Note: the PDK is modified. The flow below ran on ASAP7 with modified .lib files, in which the cells' delays, pin capacitances and power were randomly rescaled. The results are therefore not those of the original ASAP7. The other PDK files (.lef, .gds, wire RC) are unchanged.

### src/rtl/regfile_rw.sv
`default_nettype none
// ============================================================================
// Module      : regfile_rw
// Description : RISC-V integer register file, two registered read ports, one
//               write port, post-reset clear sweep so the array is RAM-inferable.
//               Optional same-edge write-to-read bypass: REGFILE_RW_BYPASS_EN.
// Revision    : 1.0  initial release
// ============================================================================
module regfile_rw #(
    parameter int XLEN = 32,
    parameter int NREG = 32,
    parameter int AW   = 5
) (
    input  logic            clk,
    input  logic            reset_n,
    input  logic [AW-1:0]   io_rf_ra,
    input  logic [AW-1:0]   io_rf_rb,
    output logic [XLEN-1:0] io_rf_rsa,
    output logic [XLEN-1:0] io_rf_rsb,
    input  logic            io_rf_we,
    input  logic [AW-1:0]   io_rf_wa,
    input  logic [XLEN-1:0] io_rf_wd,
    output logic            io_rf_ready
);

    typedef enum logic [0:0] {
        ST_CLEAR = 1'b0,
        ST_RUN   = 1'b1
    } state_t;

    localparam logic [AW-1:0] C_LAST_IDX = AW'(NREG - 1);

    state_t          r_state;
    logic [AW-1:0]   r_cnt;
    logic            r_ready;
    logic [XLEN-1:0] r_rsa;
    logic [XLEN-1:0] r_rsb;
    logic [XLEN-1:0] r_mem [NREG];

    logic            w_clear;
    logic            w_run_we;
    logic            w_mem_we;
    logic [AW-1:0]   w_mem_wa;
    logic [XLEN-1:0] w_mem_wd;
    logic [XLEN-1:0] w_rda;
    logic [XLEN-1:0] w_rdb;

    // The sweep borrows the single write port, so user writes are shut out until RUN.
    assign w_clear  = (r_state == ST_CLEAR);
    assign w_run_we = !w_clear && io_rf_we && (io_rf_wa != '0);
    assign w_mem_we = w_clear || w_run_we;
    assign w_mem_wa = w_clear ? r_cnt : io_rf_wa;
    assign w_mem_wd = w_clear ? '0 : io_rf_wd;

    always_ff @(posedge clk) begin
        if (w_mem_we) begin
            r_mem[w_mem_wa] <= w_mem_wd;
        end
    end

    always_comb begin
        w_rda = (io_rf_ra == '0) ? '0 : r_mem[io_rf_ra];
        w_rdb = (io_rf_rb == '0) ? '0 : r_mem[io_rf_rb];
`ifdef REGFILE_RW_BYPASS_EN
        if (w_run_we && (io_rf_ra == io_rf_wa)) begin
            w_rda = io_rf_wd;
        end
        if (w_run_we && (io_rf_rb == io_rf_wa)) begin
            w_rdb = io_rf_wd;
        end
`endif
    end

    always_ff @(posedge clk or negedge reset_n) begin
        if (!reset_n) begin
            r_state <= ST_CLEAR;
            r_cnt   <= AW'(1);
            r_ready <= 1'b0;
            r_rsa   <= '0;
            r_rsb   <= '0;
        end else begin
            case (r_state)
                ST_CLEAR: begin
                    r_rsa <= '0;
                    r_rsb <= '0;
                    r_cnt <= r_cnt + AW'(1);
                    if (r_cnt == C_LAST_IDX) begin
                        r_state <= ST_RUN;
                        r_ready <= 1'b1;
                    end
                end
                ST_RUN: begin
                    r_rsa <= w_rda;
                    r_rsb <= w_rdb;
                end
                default: begin
                    r_state <= ST_CLEAR;
                    r_cnt   <= AW'(1);
                    r_ready <= 1'b0;
                end
            endcase
        end
    end

    assign io_rf_rsa   = r_rsa;
    assign io_rf_rsb   = r_rsb;
    assign io_rf_ready = r_ready;

endmodule
`default_nettype wire
### config.mk
export PLATFORM = asap7
export DESIGN_NAME = regfile_rw
export DESIGN_NICKNAME = d
export VERILOG_FILES = /design/src/rtl/regfile_rw.sv
export SDC_FILE = /design/constraint.sdc
export NUM_CORES = 1
export LEC_CHECK = 0
export ABC_AREA = 1
export BUFFER_PORTS_ARGS = -buffer_cell BUFx2_ASAP7_75t_R
export CORE_UTILIZATION = 35
export CORNER = WC
export DETAILED_ROUTE_END_ITERATION = 10
export PLACE_DENSITY = 0.49
export SLEW_MARGIN = 30
export SYNTH_ARGS = -nofsm -noshare
export SYNTH_HDL_FRONTEND = slang
export SYNTH_SLANG_ARGS = --single-unit
export WC_NLDM_LIB_FILES = /design/modified/asap7sc7p5t_AO_RVT_SS_nldm_211120.lib /design/modified/asap7sc7p5t_INVBUF_RVT_SS_nldm_220122.lib /design/modified/asap7sc7p5t_OA_RVT_SS_nldm_211120.lib /design/modified/asap7sc7p5t_SIMPLE_RVT_SS_nldm_211120.lib /design/modified/asap7sc7p5t_SEQ_RVT_SS_nldm_220123.lib
### constraint.sdc
# times in ps, capacitances in fF
create_clock -name clk -period 570 [get_ports clk]
set_input_delay 28.5 -clock clk [delete_from_list [all_inputs] [get_ports clk]]
set_output_delay 28.5 -clock clk [all_outputs]
set_load 0.5 [all_outputs]
### asap7_excerpts/config.mk
# Some lines of asap7/config.mk
# A value set with ?= is a default, which the design's own settings replace.
export DONT_USE_CELLS          = *x1p*_ASAP7* *xp*_ASAP7*
export DONT_USE_CELLS          += SDF* ICG*
export PLACE_DENSITY ?= 0.60
export MIN_ROUTING_LAYER       ?= M2
export MIN_CLK_ROUTING_LAYER   ?= M4
export MAX_ROUTING_LAYER       ?= M7
### asap7_excerpts/tech.lef
# Some lines of asap7/lef/asap7_tech_1x_201209.lef
LAYER M2
  TYPE ROUTING ;
  DIRECTION HORIZONTAL ;
  WIDTH 0.018 ;
  PITCH 0.045 0.036 ;
END M2
LAYER M3
  TYPE ROUTING ;
  DIRECTION VERTICAL ;
  PITCH 0.036 ;
  WIDTH 0.018 ;
END M3
LAYER M4
  TYPE ROUTING ;
  DIRECTION HORIZONTAL ;
  PITCH 0.048 ;
  WIDTH 0.024 ;
END M4
LAYER M5
  TYPE ROUTING ;
  DIRECTION VERTICAL ;
  PITCH 0.048 ;
  WIDTH 0.024 ;
END M5
LAYER M6
  TYPE ROUTING ;
  DIRECTION HORIZONTAL ;
  PITCH 0.064 ;
  WIDTH 0.032 ;
END M6
LAYER M7
  TYPE ROUTING ;
  DIRECTION VERTICAL ;
  PITCH 0.064 ;
  WIDTH 0.032 ;
  TYPE ROUTING ;
  DIRECTION VERTICAL ;
END M7
# Some lines of asap7/lef/asap7sc7p5t_28_R_1x_220121a.lef
SITE asap7sc7p5t
  CLASS CORE ;
  SIZE 0.054 BY 0.270 ;
END asap7sc7p5t
### asap7_excerpts/setRC.tcl
# Some lines of asap7/setRC.tcl
# Resistance in kohm and capacitance in fF, per um of wire. Final timing uses extracted values instead.
set_layer_rc -layer M2 -resistance 4.62311E-02 -capacitance 1.84542E-01
set_layer_rc -layer M3 -resistance 3.63251E-02 -capacitance 1.53955E-01
set_layer_rc -layer M4 -resistance 2.03083E-02 -capacitance 1.89434E-01
set_layer_rc -layer M5 -resistance 1.93005E-02 -capacitance 1.71593E-01
set_layer_rc -layer M6 -resistance 1.18619E-02 -capacitance 1.76146E-01
set_layer_rc -layer M7 -resistance 1.25311E-02 -capacitance 1.47030E-01
set_wire_rc -signal -resistance 3.23151E-02 -capacitance 1.73323E-01
set_wire_rc -clock -resistance 5.13971E-02 -capacitance 1.44549E-01
### asap7_excerpts/modified/cells.lib
/* modified .lib (not the original values) */
/* An excerpt, not the whole library; the values are the modified ones that the flow read. Cells:
   for some kinds of gate, the type with the most total area after synthesis (run 1). Some cells of
   the worst setup path after layout (run 1) are included. Some of that path's arcs have their delay
   table, with only the index points near the path's slews and loads. Of an arc's conditions, only
   those that set its delay on the path are kept. The other tables are samples, cut to their first
   index points. Units and nominal conditions, the same in each file, are given once. Everything
   else is left out. */
/* /design/modified/asap7sc7p5t_AO_RVT_SS_nldm_211120.lib (modified) */
library (asap7sc7p5t_AO_RVT_SS_nldm_211120) {
  delay_model : table_lookup;
  capacitive_load_unit (1,ff);
  leakage_power_unit : "1pW";
  time_unit : "1ps";
  voltage_unit : "1V";
  nom_voltage : 0.63;
  lu_table_template (delay_template_7x7_x1) {
    variable_1 : input_net_transition;
    variable_2 : total_output_net_capacitance;
  }
  power_lut_template (power_template_7x7_x1) {
    variable_1 : input_transition_time;
    variable_2 : total_output_net_capacitance;
  }
  cell (AO21x1_ASAP7_75t_R) {
    area : 0.08748;
    pin (Y) {
      direction : output;
      function : "(A1 * A2) + (B)";
      timing () {
        related_pin : "B";
        timing_sense : positive_unate;
        timing_type : combinational;
        when : "(!A1 * A2)";
        cell_fall (delay_template_7x7_x1) {
          index_1 ("20, 40");
          index_2 ("0.72, 1.44, 2.88, 5.76");
          values ( \
            "37.6928, 42.6965, 51.265, 66.9184", \
            "42.776, 47.7823, 56.3782, 72.0469" \
          );
        }
      }
    }
    pin (A1) {
      direction : input;
      capacitance : 0.463055;
    }
    pin (A2) {
      direction : input;
      capacitance : 0.475427;
    }
    pin (B) {
      direction : input;
      capacitance : 0.476227;
    }
  }
  cell (AOI21x1_ASAP7_75t_R) {
    area : 0.11664;
    leakage_power () {
      value : 777.771;
    }
    pin (Y) {
      direction : output;
      function : "(!A1 * !B) + (!A2 * !B)";
      internal_power () {
        related_pin : "B";
        when : "(!A1 * !A2)";
        rise_power (power_template_7x7_x1) {
          index_1 ("5, 10");
          index_2 ("0.36, 0.72");
          values ( \
            "0.381239, 0.385907", \
            "0.374669, 0.377144" \
          );
        }
      }
    }
    pin (A1) {
      direction : input;
      capacitance : 0.926505;
    }
    pin (A2) {
      direction : input;
      capacitance : 0.796817;
    }
    pin (B) {
      direction : input;
      capacitance : 0.959715;
    }
  }
}
/* /design/modified/asap7sc7p5t_INVBUF_RVT_SS_nldm_220122.lib (modified) */
library (asap7sc7p5t_INVBUF_RVT_SS_nldm_211120) {
  lu_table_template (delay_template_7x7_x1) {
    variable_1 : input_net_transition;
    variable_2 : total_output_net_capacitance;
  }
  cell (BUFx2_ASAP7_75t_R) {
    area : 0.0729;
    leakage_power () {
      value : 1282.41;
    }
    pin (Y) {
      direction : output;
      function : "A";
    }
    pin (A) {
      direction : input;
      capacitance : 0.430525;
    }
  }
  cell (BUFx6f_ASAP7_75t_R) {
    area : 0.1458;
    pin (Y) {
      direction : output;
      function : "A";
      timing () {
        related_pin : "A";
        timing_sense : positive_unate;
        timing_type : combinational;
        cell_rise (delay_template_7x7_x1) {
          index_1 ("40, 80");
          index_2 ("11.52, 23.04");
          values ( \
            "38.8541, 50.2788", \
            "47.471, 58.9405" \
          );
        }
      }
    }
    pin (A) {
      direction : input;
      capacitance : 0.951354;
    }
  }
  cell (INVx1_ASAP7_75t_R) {
    area : 0.04374;
    leakage_power () {
      value : 544.512;
    }
    pin (Y) {
      direction : output;
      function : "!A";
      timing () {
        related_pin : "A";
        timing_sense : negative_unate;
        timing_type : combinational;
        cell_rise (delay_template_7x7_x1) {
          index_1 ("20, 40");
          index_2 ("0.72, 1.44");
          values ( \
            "9.4302, 12.4179", \
            "12.504, 16.6322" \
          );
        }
      }
    }
    pin (A) {
      direction : input;
      capacitance : 0.555615;
    }
  }
}
/* /design/modified/asap7sc7p5t_OA_RVT_SS_nldm_211120.lib (modified) */
library (asap7sc7p5t_OA_RVT_SS_nldm_211120) {
  lu_table_template (delay_template_7x7_x1) {
    variable_1 : input_net_transition;
    variable_2 : total_output_net_capacitance;
  }
  cell (OAI21x1_ASAP7_75t_R) {
    area : 0.11664;
    leakage_power () {
      value : 1718.29;
    }
    pin (Y) {
      direction : output;
      function : "(!A1 * !A2) + (!B)";
      timing () {
        related_pin : "A1";
        timing_sense : negative_unate;
        timing_type : combinational;
        cell_rise (delay_template_7x7_x1) {
          index_1 ("5, 10");
          index_2 ("0.72, 1.44");
          values ( \
            "16.4722, 21.5692", \
            "18.01, 23.0828" \
          );
        }
      }
    }
    pin (A1) {
      direction : input;
      capacitance : 1.10022;
    }
    pin (A2) {
      direction : input;
      capacitance : 0.935573;
    }
    pin (B) {
      direction : input;
      capacitance : 1.24929;
    }
  }
}
/* /design/modified/asap7sc7p5t_SIMPLE_RVT_SS_nldm_211120.lib (modified) */
library (asap7sc7p5t_SIMPLE_RVT_SS_nldm_211120) {
  lu_table_template (delay_template_7x7_x1) {
    variable_1 : input_net_transition;
    variable_2 : total_output_net_capacitance;
  }
  power_lut_template (power_template_7x7_x1) {
    variable_1 : input_transition_time;
    variable_2 : total_output_net_capacitance;
  }
  cell (AND3x1_ASAP7_75t_R) {
    area : 0.08748;
    leakage_power () {
      value : 1296.71;
    }
    pin (Y) {
      direction : output;
      function : "(A * B * C)";
      timing () {
        related_pin : "B";
        timing_sense : positive_unate;
        timing_type : combinational;
        cell_rise (delay_template_7x7_x1) {
          index_1 ("10, 20");
          index_2 ("2.88, 5.76, 11.52");
          values ( \
            "33.7103, 46.2276, 70.6543", \
            "35.3041, 47.8223, 72.2542" \
          );
        }
      }
      internal_power () {
        related_pin : "C";
        rise_power (power_template_7x7_x1) {
          index_1 ("5, 10");
          index_2 ("0.72, 1.44, 2.88");
          values ( \
            "0.0920789, 0.0955006, 0.0990189", \
            "0.0898815, 0.0932271, 0.0967419" \
          );
        }
      }
    }
    pin (A) {
      direction : input;
      capacitance : 0.411501;
    }
    pin (B) {
      direction : input;
      capacitance : 0.38335;
    }
    pin (C) {
      direction : input;
      capacitance : 0.382757;
    }
  }
  cell (NAND2x1_ASAP7_75t_R) {
    area : 0.08748;
    leakage_power () {
      value : 540.547;
    }
    pin (Y) {
      direction : output;
      function : "(!A) + (!B)";
      timing () {
        related_pin : "A";
        timing_sense : negative_unate;
        timing_type : combinational;
        cell_rise (delay_template_7x7_x1) {
          index_1 ("5, 10, 20");
          index_2 ("0.72, 1.44");
          values ( \
            "16.3039, 21.4736", \
            "18.0948, 23.3089", \
            "21.948, 27.1305" \
          );
        }
      }
    }
    pin (A) {
      direction : input;
      capacitance : 0.767666;
    }
    pin (B) {
      direction : input;
      capacitance : 0.767289;
    }
  }
  cell (NOR2x1_ASAP7_75t_R) {
    area : 0.08748;
    leakage_power () {
      value : 743.892;
    }
    pin (Y) {
      direction : output;
      function : "(!A * !B)";
    }
    pin (A) {
      direction : input;
      capacitance : 0.977813;
    }
    pin (B) {
      direction : input;
      capacitance : 0.99388;
    }
  }
  cell (NOR2x2_ASAP7_75t_R) {
    area : 0.1458;
    pin (Y) {
      direction : output;
      function : "(!A * !B)";
      timing () {
        related_pin : "A";
        timing_sense : negative_unate;
        timing_type : combinational;
        cell_fall (delay_template_7x7_x1) {
          index_1 ("80, 160");
          index_2 ("1.44, 2.88, 5.76");
          values ( \
            "31.373, 37.5301, 47.5911", \
            "43.6094, 51.9634, 66.243" \
          );
        }
      }
    }
    pin (A) {
      direction : input;
      capacitance : 1.88254;
    }
    pin (B) {
      direction : input;
      capacitance : 2.00431;
    }
  }
  cell (OR3x1_ASAP7_75t_R) {
    area : 0.08748;
    leakage_power () {
      value : 1057.53;
    }
    pin (Y) {
      direction : output;
      function : "(A) + (B) + (C)";
      timing () {
        related_pin : "A";
        timing_sense : positive_unate;
        timing_type : combinational;
        cell_rise (delay_template_7x7_x1) {
          index_1 ("5, 10");
          index_2 ("0.72, 1.44");
          values ( \
            "16.9407, 21.2324", \
            "18.4765, 22.7893" \
          );
        }
      }
    }
    pin (A) {
      direction : input;
      capacitance : 0.499753;
    }
    pin (B) {
      direction : input;
      capacitance : 0.464922;
    }
    pin (C) {
      direction : input;
      capacitance : 0.465396;
    }
  }
  cell (TIEHIx1_ASAP7_75t_R) {
    area : 0.04374;
    leakage_power () {
      value : 0.54169;
    }
    pin (H) {
      direction : output;
      function : "1";
    }
  }
  cell (XOR2x2_ASAP7_75t_R) {
    area : 0.16038;
    leakage_power () {
      value : 1415.36;
    }
    pin (Y) {
      direction : output;
      function : "(A * !B) + (!A * B)";
      timing () {
        related_pin : "A";
        timing_sense : positive_unate;
        timing_type : combinational;
        when : "!B";
        cell_rise (delay_template_7x7_x1) {
          index_1 ("5, 10, 20");
          index_2 ("1.44, 2.88");
          values ( \
            "23.3256, 27.6369", \
            "24.3541, 28.6562", \
            "26.1258, 30.4278" \
          );
        }
      }
    }
    pin (A) {
      direction : input;
      capacitance : 0.923508;
    }
    pin (B) {
      direction : input;
      capacitance : 0.98226;
    }
  }
}
/* /design/modified/asap7sc7p5t_SEQ_RVT_SS_nldm_220123.lib (modified) */
library (asap7sc7p5t_SEQ_RVT_SS_nldm_220123) {
  lu_table_template (delay_template_7x7) {
    variable_1 : input_net_transition;
    variable_2 : total_output_net_capacitance;
  }
  power_lut_template (passive_power_template_7x1) {
    variable_1 : input_transition_time;
  }
  cell (DFFASRHQNx1_ASAP7_75t_R) {
    area : 0.37908;
    pin (QN) {
      direction : output;
      function : "IQN";
      timing () {
        related_pin : "CLK";
        timing_sense : non_unate;
        timing_type : rising_edge;
        cell_rise (delay_template_7x7) {
          index_1 ("10, 20, 40");
          index_2 ("5.76, 11.52");
          values ( \
            "96.9528, 127.99", \
            "99.9352, 130.969", \
            "105.477, 136.56" \
          );
        }
      }
    }
    pin (CLK) {
      direction : input;
      capacitance : 0.364545;
    }
    pin (D) {
      direction : input;
      capacitance : 0.443361;
    }
    pin (RESETN) {
      direction : input;
      capacitance : 0.591381;
    }
    pin (SETN) {
      direction : input;
      capacitance : 0.862184;
    }
    ff (IQN,IQNN) {
      clear : "!SETN";
      clocked_on : "CLK";
      next_state : "!D";
      preset : "!RESETN";
    }
  }
  cell (DFFHQNx1_ASAP7_75t_R) {
    area : 0.2916;
    leakage_power () {
      value : 1668.57;
    }
    pin (QN) {
      direction : output;
      function : "IQN";
    }
    pin (CLK) {
      direction : input;
      capacitance : 0.375176;
      internal_power () {
        when : "(!D * !QN)";
        fall_power (passive_power_template_7x1) {
          index_1 ("5, 10, 20");
          values ( \
            "0.618284, 0.615403, 0.60979" \
          );
        }
      }
    }
    pin (D) {
      direction : input;
      capacitance : 0.44077;
    }
    ff (IQN,IQNN) {
      clocked_on : "CLK";
      next_state : "!D";
    }
  }
}
The following results are with the modified .lib, not the original.
# The excerpt's cells in the synthesized netlist (run 1)
# synth_cells_by_type
lib_cell	count	total_area_um2
DFFHQNx1	1024	298.598
AOI21x1	1409	164.346
AND3x1	1858	162.538
BUFx2	615	44.834
OAI21x1	273	31.843
NOR2x1	362	31.668
NAND2x1	336	29.393
INVx1	665	29.087
OR3x1	317	27.731
DFFASRHQNx1	71	26.915
BUFx6f	50	7.290
AO21x1	52	4.549
NOR2x2	31	4.520
XOR2x2	4	0.642
TIEHIx1	1	0.044
types not in the excerpt (20)	1441	155.029
all cells	8509	1019.025

# Worst setup path after layout (run 1), arc by arc
# Loads are pin plus wire capacitance. Wire resistance can move a delay away from a plain table lookup.
# layout_launch
path_kind	register to register
launch_clk_at_ps	116.4
# layout_arcs
lib_cell	arc	edges	input_wire_delay_ps	input_transition_ps	fanout	output_load_fF	arc_delay_ps	out_arrival_ps
DFFASRHQNx1	CLK -> QN	rise -> rise	0.0	17.3	11	9.51	119.0	235.5
NOR2x2	A -> Y	rise -> fall	0.5	126.1	2	1.82	40.4	276.3
AO21x1	B -> Y	fall -> fall	0.1	39.0	3	1.75	49.3	325.7
INVx1	A -> Y	fall -> rise	0.2	29.9	2	0.93	12.0	337.9
AND3x1	B -> Y	rise -> rise	0.0	13.8	3	4.96	42.6	380.5
BUFx6f	A -> Y	rise -> rise	1.5	54.4	10	13.14	42.9	424.9
BUFx3	A -> Y	rise -> rise	1.0	35.7	20	18.27	59.0	484.9
BUFx12	A -> Y	rise -> rise	4.0	91.3	17	14.75	54.8	543.7
BUFx12	A -> Y	rise -> rise	3.5	32.3	18	14.22	37.9	585.1
AND3x1	A -> Y	rise -> rise	9.1	39.6	1	1.00	29.3	623.5
AOI21x1	B -> Y	rise -> fall	0.0	17.5	1	0.59	13.8	637.3
# layout_capture
t_arrival_ps	637.4
required_time_ps	672.0
setup_slack_ps	34.7

The following results are with the modified .lib, not the original.
==> results of run 1 <==
[metrics by stage]
stage	hold slack (ps)	cells	instance area [um^2]	setup slack, ps	power, mW
after floorplan	-5.77	8579	1020	221	4.29
after global placement	49.2	8735	1010	66.5	4.49
after detailed placement	49.2	8741	1010	63.1	4.50
after CTS	0.386	8895	1060	49.8	6.69
after global routing	5.99	8906	1060	25.9	6.83
final	12.4	8906	1060	34.7	6.70
[Yosys cell counts, types with 6 or more instances]
| library cell | count |
|---|---|
| AND2x2 | 796 |
| AND3x1 | 1858 |
| AND3x4 | 6 |
| AND4x1 | 30 |
| AO21x1 | 52 |
| AOI211x1 | 232 |
| AOI21x1 | 1409 |
| BUFx12f | 8 |
| BUFx2 | 615 |
| BUFx3 | 167 |
| BUFx4 | 10 |
| BUFx4f | 39 |
| BUFx5 | 7 |
| BUFx6f | 50 |
| DFFASRHQNx1 | 71 |
| DFFHQNx1 | 1024 |
| INVx1 | 665 |
| NAND2x1 | 336 |
| NAND2x2 | 16 |
| NOR2x1 | 362 |
| NOR2x2 | 31 |
| NOR3x1 | 41 |
| OA21x2 | 40 |
| OAI21x1 | 273 |
| OR2x2 | 39 |
| OR3x1 | 317 |
[worst paths after layout]
| kind | start | end | cells past startpoint |
|---|---|---|---|
| worst max-delay path | r_state | r_mem[14][14] | 10 |
| worst min-delay path | io_rf_wd[23] | r_mem[23][23] | 4 |
| worst max register to register | r_state | r_mem[14][14] | 10 |
| max in group asynchronous | reset_n | io_rf_rsa[23] | 7 |
| worst min register to register | r_mem[11][19] | r_mem[11][19] | 1 |
| min in group asynchronous | reset_n | io_rf_ready | 6 |
[layout make-up]
cell class              count  area (um^2)  share of cell area
clock buffers             117         38.1              0.0359
clock inverters            26         3.15             0.00297
inverters                 670         29.9              0.0282
multi-input cells        5846          589               0.556
flip-flops and latches   1095          326               0.307
well taps                 599         17.5              0.0165
tie cells                  71         3.11             0.00293
repair buffers            482         53.6              0.0506
[cells in the final DEF, fill, tap and decap left out, types with 52 or more instances in the layout]
cell	n
AND2x2	796
AND3x1	1858
AO21x1	52
AOI211x1	232
AOI21x1	1409
BUFx2	132
BUFx24	71
BUFx3	185
BUFx6f	160
DFFASRHQNx1	71
DFFHQNx1	1024
INVx1	640
NAND2x1	336
NOR2x1	362
OAI21x1	273
OR3x1	317
TIEHIx1	71
[repair_timing]
item / 4_1_cts / 5_1_grt
hold buffers: 11 / 0
hold endpoints to repair: 73 / 0
setup buffers: 0 / 0
[logic make-up after synthesis]
group | count (synthesis) | share of synthesized area
and+or+nand+nor | 3833 | 0.336
AOI/OAI and AO/OA | 2008 | 0.241
buffers and inverters | 1567 | 0.103
DFF | 1095 | 0.319
xor gates and xnor gates | 5 | 0.000787
other | 1 | 0.0000429
[worst reg2reg max path, delay by kind of cell, from the launching register on]
| family | cells | stage delay, ps |
|---|---|---|
| AO/OA/AOI/OAI | 2 | 63 |
| buffers and inverters | 5 | 217 |
| AND/OR/NAND/NOR | 3 | 122 |
| flip-flops | 1 | 119 |
[routing by layer]
metal | up-vias | wire length, um
M4 | 390 | 3560
M2 | 45900 | 13900
M1 | 27900 | -
M6 | 10 | 50
M7 | - | 28
M3 | 5154 | 17400
M5 | 19 | 608
[state kept, by name, summed over array words and instances, names as in the netlist]
| name | count |
|---|---|
| r_state | 1 |
| io_rf_rsa | 32 |
| r_cnt | 5 |
| io_rf_ready | 1 |
| r_mem | 1024 |
| io_rf_rsb | 32 |
[power breakdown]
| part | internal, mW | switching [mW] | total, mW |
|---|---|---|---|
| combinational | 0.759 | 0.546 | 1.31 |
| sequential | 2.92 | 0.217 | 3.14 |
| clock | 1.60 | 0.648 | 2.25 |
| total | 5.28 | 1.41 | 6.70 |
==> reports/metrics.cfg, run 1 <==
[outcome]
status=complete, no violations

[timing]
fin_crit_sh=0.939
rsz0062_at_grt=no
timing.setup.tns_ps=0
fin_skew_ps=11.4
fin_crit_ps=535
drv_slew=0
setup_viol_count_final=0
finalHoldViolations=0
fmax_ghz=1.87
tightest_slew_ps=225
relSlewSlack=0.296

[grt]
grt_pass1_wl_um=48600
grt_pass1_vias=66500
use_m4=0.0334
grt_max_degree=94
track_usage=0.131
overflow=0
grt-busiest-layer=M2
use_m2=0.315
use_m3=0.270

[critical_path]
start_kind=flop
r2r_slack_ps=35
cp.arrival_ps=637
critPathSlowestCell=DFFASRHQNx1
worstSetupEndpointType=flop
crit_path_cell_trace=NOR2x2 -> AO21x1 -> INVx1 -> AND3x1 -> BUFx6f -> BUFx3 -> BUFx12 -> BUFx12 -> AND3x1 -> AOI21x1
crit_buf_inv=5
critical_path.top_delay_family=buffers and inverters
critPathMaxStageDelay_ps=119
critPathKind=reg2reg
cp.required_ps=672
cp_max_fo=20

[worst_hold_path]
min_path_type=in2reg

[power]
ir_drop_v=0.00445
power.leakage_nw=8190
power_density_nw_per_um2=6330

[finish]
final_util=0.366
nNetsFinal=8293
syn_to_final_growth_pct=3.97
antenna_cells=0
drive_gt1_frac=0.191
fillCellCount=13600

[job]
max-cap-violations=0

[drt]
antenna_left=0
via_count=79400
viasPerCell=8.92
drc_errors=0
dr.pass1.iters=4
wl_um=35600
routedWlPerCell_um=3.99
drt_iter0_drc=1547

[cts]
cts-buffers-inserted=77
clkTransAtPathRegs_ps=17
h-tree-depth=3
cts-resized-gates=0
clock-sinks=1095
clkLatencyLatePin_ps=120
cts-root-buf=BUFx16f
cts_buffer_depth=3
cts_tree=built

[synthesis]
syn_area_um2=1020
synth_cells=8509
ys_warn_count=1
ys_types=35
async_flop_share=0.0648
ys_seq_area_frac=0.319
ys_ff_latch=1095
syn_avg_cell_area_um2=0.120
synth_top_cell_by_area=DFFHQNx1
yosys-top-cells-area=DFFHQNx1 29%, AOI21x1 16%, AND3x1 16%
synth_top_area_share=0.293
synthFlopType=DFFHQNx1

[place]
place_congestion=0.578
io_buffers=114
hpwl_um=21900

[floorplan]
start_util=0.352
die_x_um=56.0
die-area_um2=3130
die_h_um=56.0
io_pins=115
core_um2=2900
num_rows=199

Power figures use the tool's default switching activity.
==> run 2, diff against run 1 <==
Settings changed: PLACE_DENSITY 0.49 to 0.64.
The following results are with the modified .lib, not the original.
==> reports/metrics.cfg, run 2 (synthesis results as in run 1) <==
[drt]
dr_wl_m3_um=15300  ; -12%
m2_length_um=11200  ; -20%
wl_um=32200  ; -9.6%
routedWlPerCell_um=3.63  ; -9.0%
antenna_left=0  ; unchanged
drc_errors=0  ; unchanged
viasPerCell=8.94  ; +0.19%
via_count=79100  ; -0.46%
drt_iter0_drc=1807  ; +17%
dr_wl_m4_um=4750  ; +34%
dr.pass1.iters=4  ; unchanged

[cts]
cts_tree=built
clock-sinks=1095  ; unchanged
clkLatencyLatePin_ps=116  ; -4 ps
cts_buffer_depth=3  ; unchanged
cts_setup_buffers=0  ; unchanged
cts-root-buf=BUFx16f
clkTransAtPathRegs_ps=19  ; +2 ps
h-tree-depth=3  ; unchanged
cts-buffers-inserted=71  ; -7.8%

[floorplan]
core_um2=2900  ; unchanged
io_pins=115  ; unchanged
die-area_um2=3130  ; unchanged
num_rows=199  ; unchanged
die_h_um=56.0  ; unchanged
die_x_um=56.0  ; unchanged
start_util=0.352  ; unchanged

[timing]
drv_slew=0  ; unchanged
fin_skew_ps=12.0  ; +0.599 ps
tightest_slew_ps=229  ; +3.31 ps
timing.setup.tns_ps=0  ; unchanged
fin_crit_ps=536  ; +0.929 ps
fin_crit_sh=0.941  ; +0.00163
relSlewSlack=0.285  ; -0.0103
hold_ws_ps=16.9  ; +4.51 ps
rsz0062_at_grt=no
setup_viol_count_final=0  ; unchanged
finalHoldViolations=0  ; unchanged
fmax_ghz=1.86  ; -0.17%

[critical_path]
cp.arrival_ps=635  ; -2 ps
startpoint=r_state
r2r-start=r_state
r2r-end=r_mem[31][13]
crit_end=r_mem[31][13]
start_kind=flop
r2r_slack_ps=34  ; about the same
cp.required_ps=669  ; -3 ps
reg2reg_depth=7  ; -3
cp_max_fo=35  ; +75%
critPathKind=reg2reg
worstSetupEndpointType=flop

[job]
max-cap-violations=0  ; unchanged

[grt]
grt_pass1_wl_um=45300  ; -6.8%
overflow=0  ; unchanged
use_m3=0.238  ; -0.0317
grt-busiest-layer=M2
grt_max_degree=91  ; -3.2%
use_m4=0.0394  ; +0.00598
track_usage=0.119  ; -0.0121
use_m2=0.281  ; -0.0341
grt_pass1_vias=68400  ; +2.8%

[power]
p_int_mw=5.13  ; -2.8%
power_switching_mw=1.37  ; -3.0%
seqPwrFrac=0.481  ; +0.013
clkPwrFrac=0.320  ; -0.016
switching_share=0.210  ; -0.000280
power_density_nw_per_um2=6190  ; -2.1%
ir_drop_v=0.00422  ; -5.2%
power.leakage_nw=8090  ; -1.2%
p_comb_frac=0.199  ; +0.003

[finish]
syn_to_final_growth_pct=3.14
drive_gt1_frac=0.186  ; -0.00581
most-common-layout-cells=1,858 x AND3x1, 1,409 x AOI21x1, 1,024 x DFFHQNx1, 796 x AND2x2, 641 x INVx1
layout_commonest_cell=AND3x1
antenna_cells=0  ; unchanged
regMostFlops=r_mem
nNetsFinal=8247  ; -0.55%
largest_register_ffs=1024  ; unchanged

[outcome]
status=complete, no violations

[place]
place_congestion=0.588  ; +1.7%
hpwl_um=19900  ; -9.1%
io_buffers=114  ; unchanged

[worst_hold_path]
min_path_type=in2async

-- run 2: cell count changes in the layout (fill, tap and decap cells not counted), moves of 3 or more --
cell	before	now
BUFx3	185	169
BUFx24	71	66
BUFx2	132	118
BUFx8	13	8
BUFx12f	5	8
BUFx6f	160	142
INVx2	33	30
-- run 2: worst min path at each step --
stage / start / to / slack [ps] / depth (start not counted)
after floorplan: reset_n / r_cnt[0] / -6 / 0
after detailed placement: reset_n / io_rf_rsb[11] / 52 / 1
after global routing: io_rf_rb[3] / io_rf_rsb[0] / 10 / 5
final: reset_n / io_rf_rsb[9] / 17 / 5
after global placement: reset_n / io_rf_rsa[1] / 51 / 1
after CTS: io_rf_rb[3] / io_rf_rsb[0] / 4 / 5
-- run 2: what timing repair did --
action / in CTS / in global routing
endpoints found under the hold margin: 39 / 0
hold buffers: 6 / 0
resized for setup: 0 / 0
-- run 2: metrics by stage --
step	util	power [mW]	area, um^2	setup slack, ps	cells
after floorplan	-	4.29	1020	221	8579
after global placement	0.348	4.46	1010	65.4	8698
after detailed placement	0.349	4.48	1010	59.3	8706
after CTS	0.362	6.49	1050	53.6	8837
after global routing	0.363	6.62	1050	30.4	8848
final	0.363	6.51	1050	33.7	8848
-- run 2: area by class of cell --
cell class / instances / area [um^2]
Clock buffer: 99 / 34.5
Clock inverter: 26 / 2.89
Fill cell: 13100 / 1840
Inverter: 670 / 29.9
Multi-Input combinational cell: 5846 / 589
Sequential cell: 1095 / 326
Tap cell: 599 / 17.5
Tie cell: 71 / 3.11
Timing Repair Buffer: 442 / 49.1
-- run 2: power by group through the flow --
| stage | Sequential [mW] | Clock, mW | Combinational (mW) |
|---|---|---|---|
| finish | 3.13 | 2.08 | 1.29 |
| global route | 3.15 | 2.13 | 1.34 |
| CTS | 3.13 | 2.08 | 1.28 |
| detailed placement | 3.20 | 0 | 1.28 |
| global placement | 3.19 | 0 | 1.26 |
| floorplan | 3.17 | 0 | 1.12 |
-- run 2: metal layers --
layer	vias to the layer above	part of all wire
M7	-	0
M6	0	0.0011
M5	20	0.027
M4	498	0.15
M3	6491	0.48
M2	44200	0.35
M1	27800	-
-- run 2: worst max-delay path: stages (launching register included) --
cell and delay, ps:
DFFASRHQNx1 116, NOR2x2 39, AOI22x1 64, AND3x2 87, BUFx6f 55, BUFx3 71, AND3x1 36, AOI21x1 14
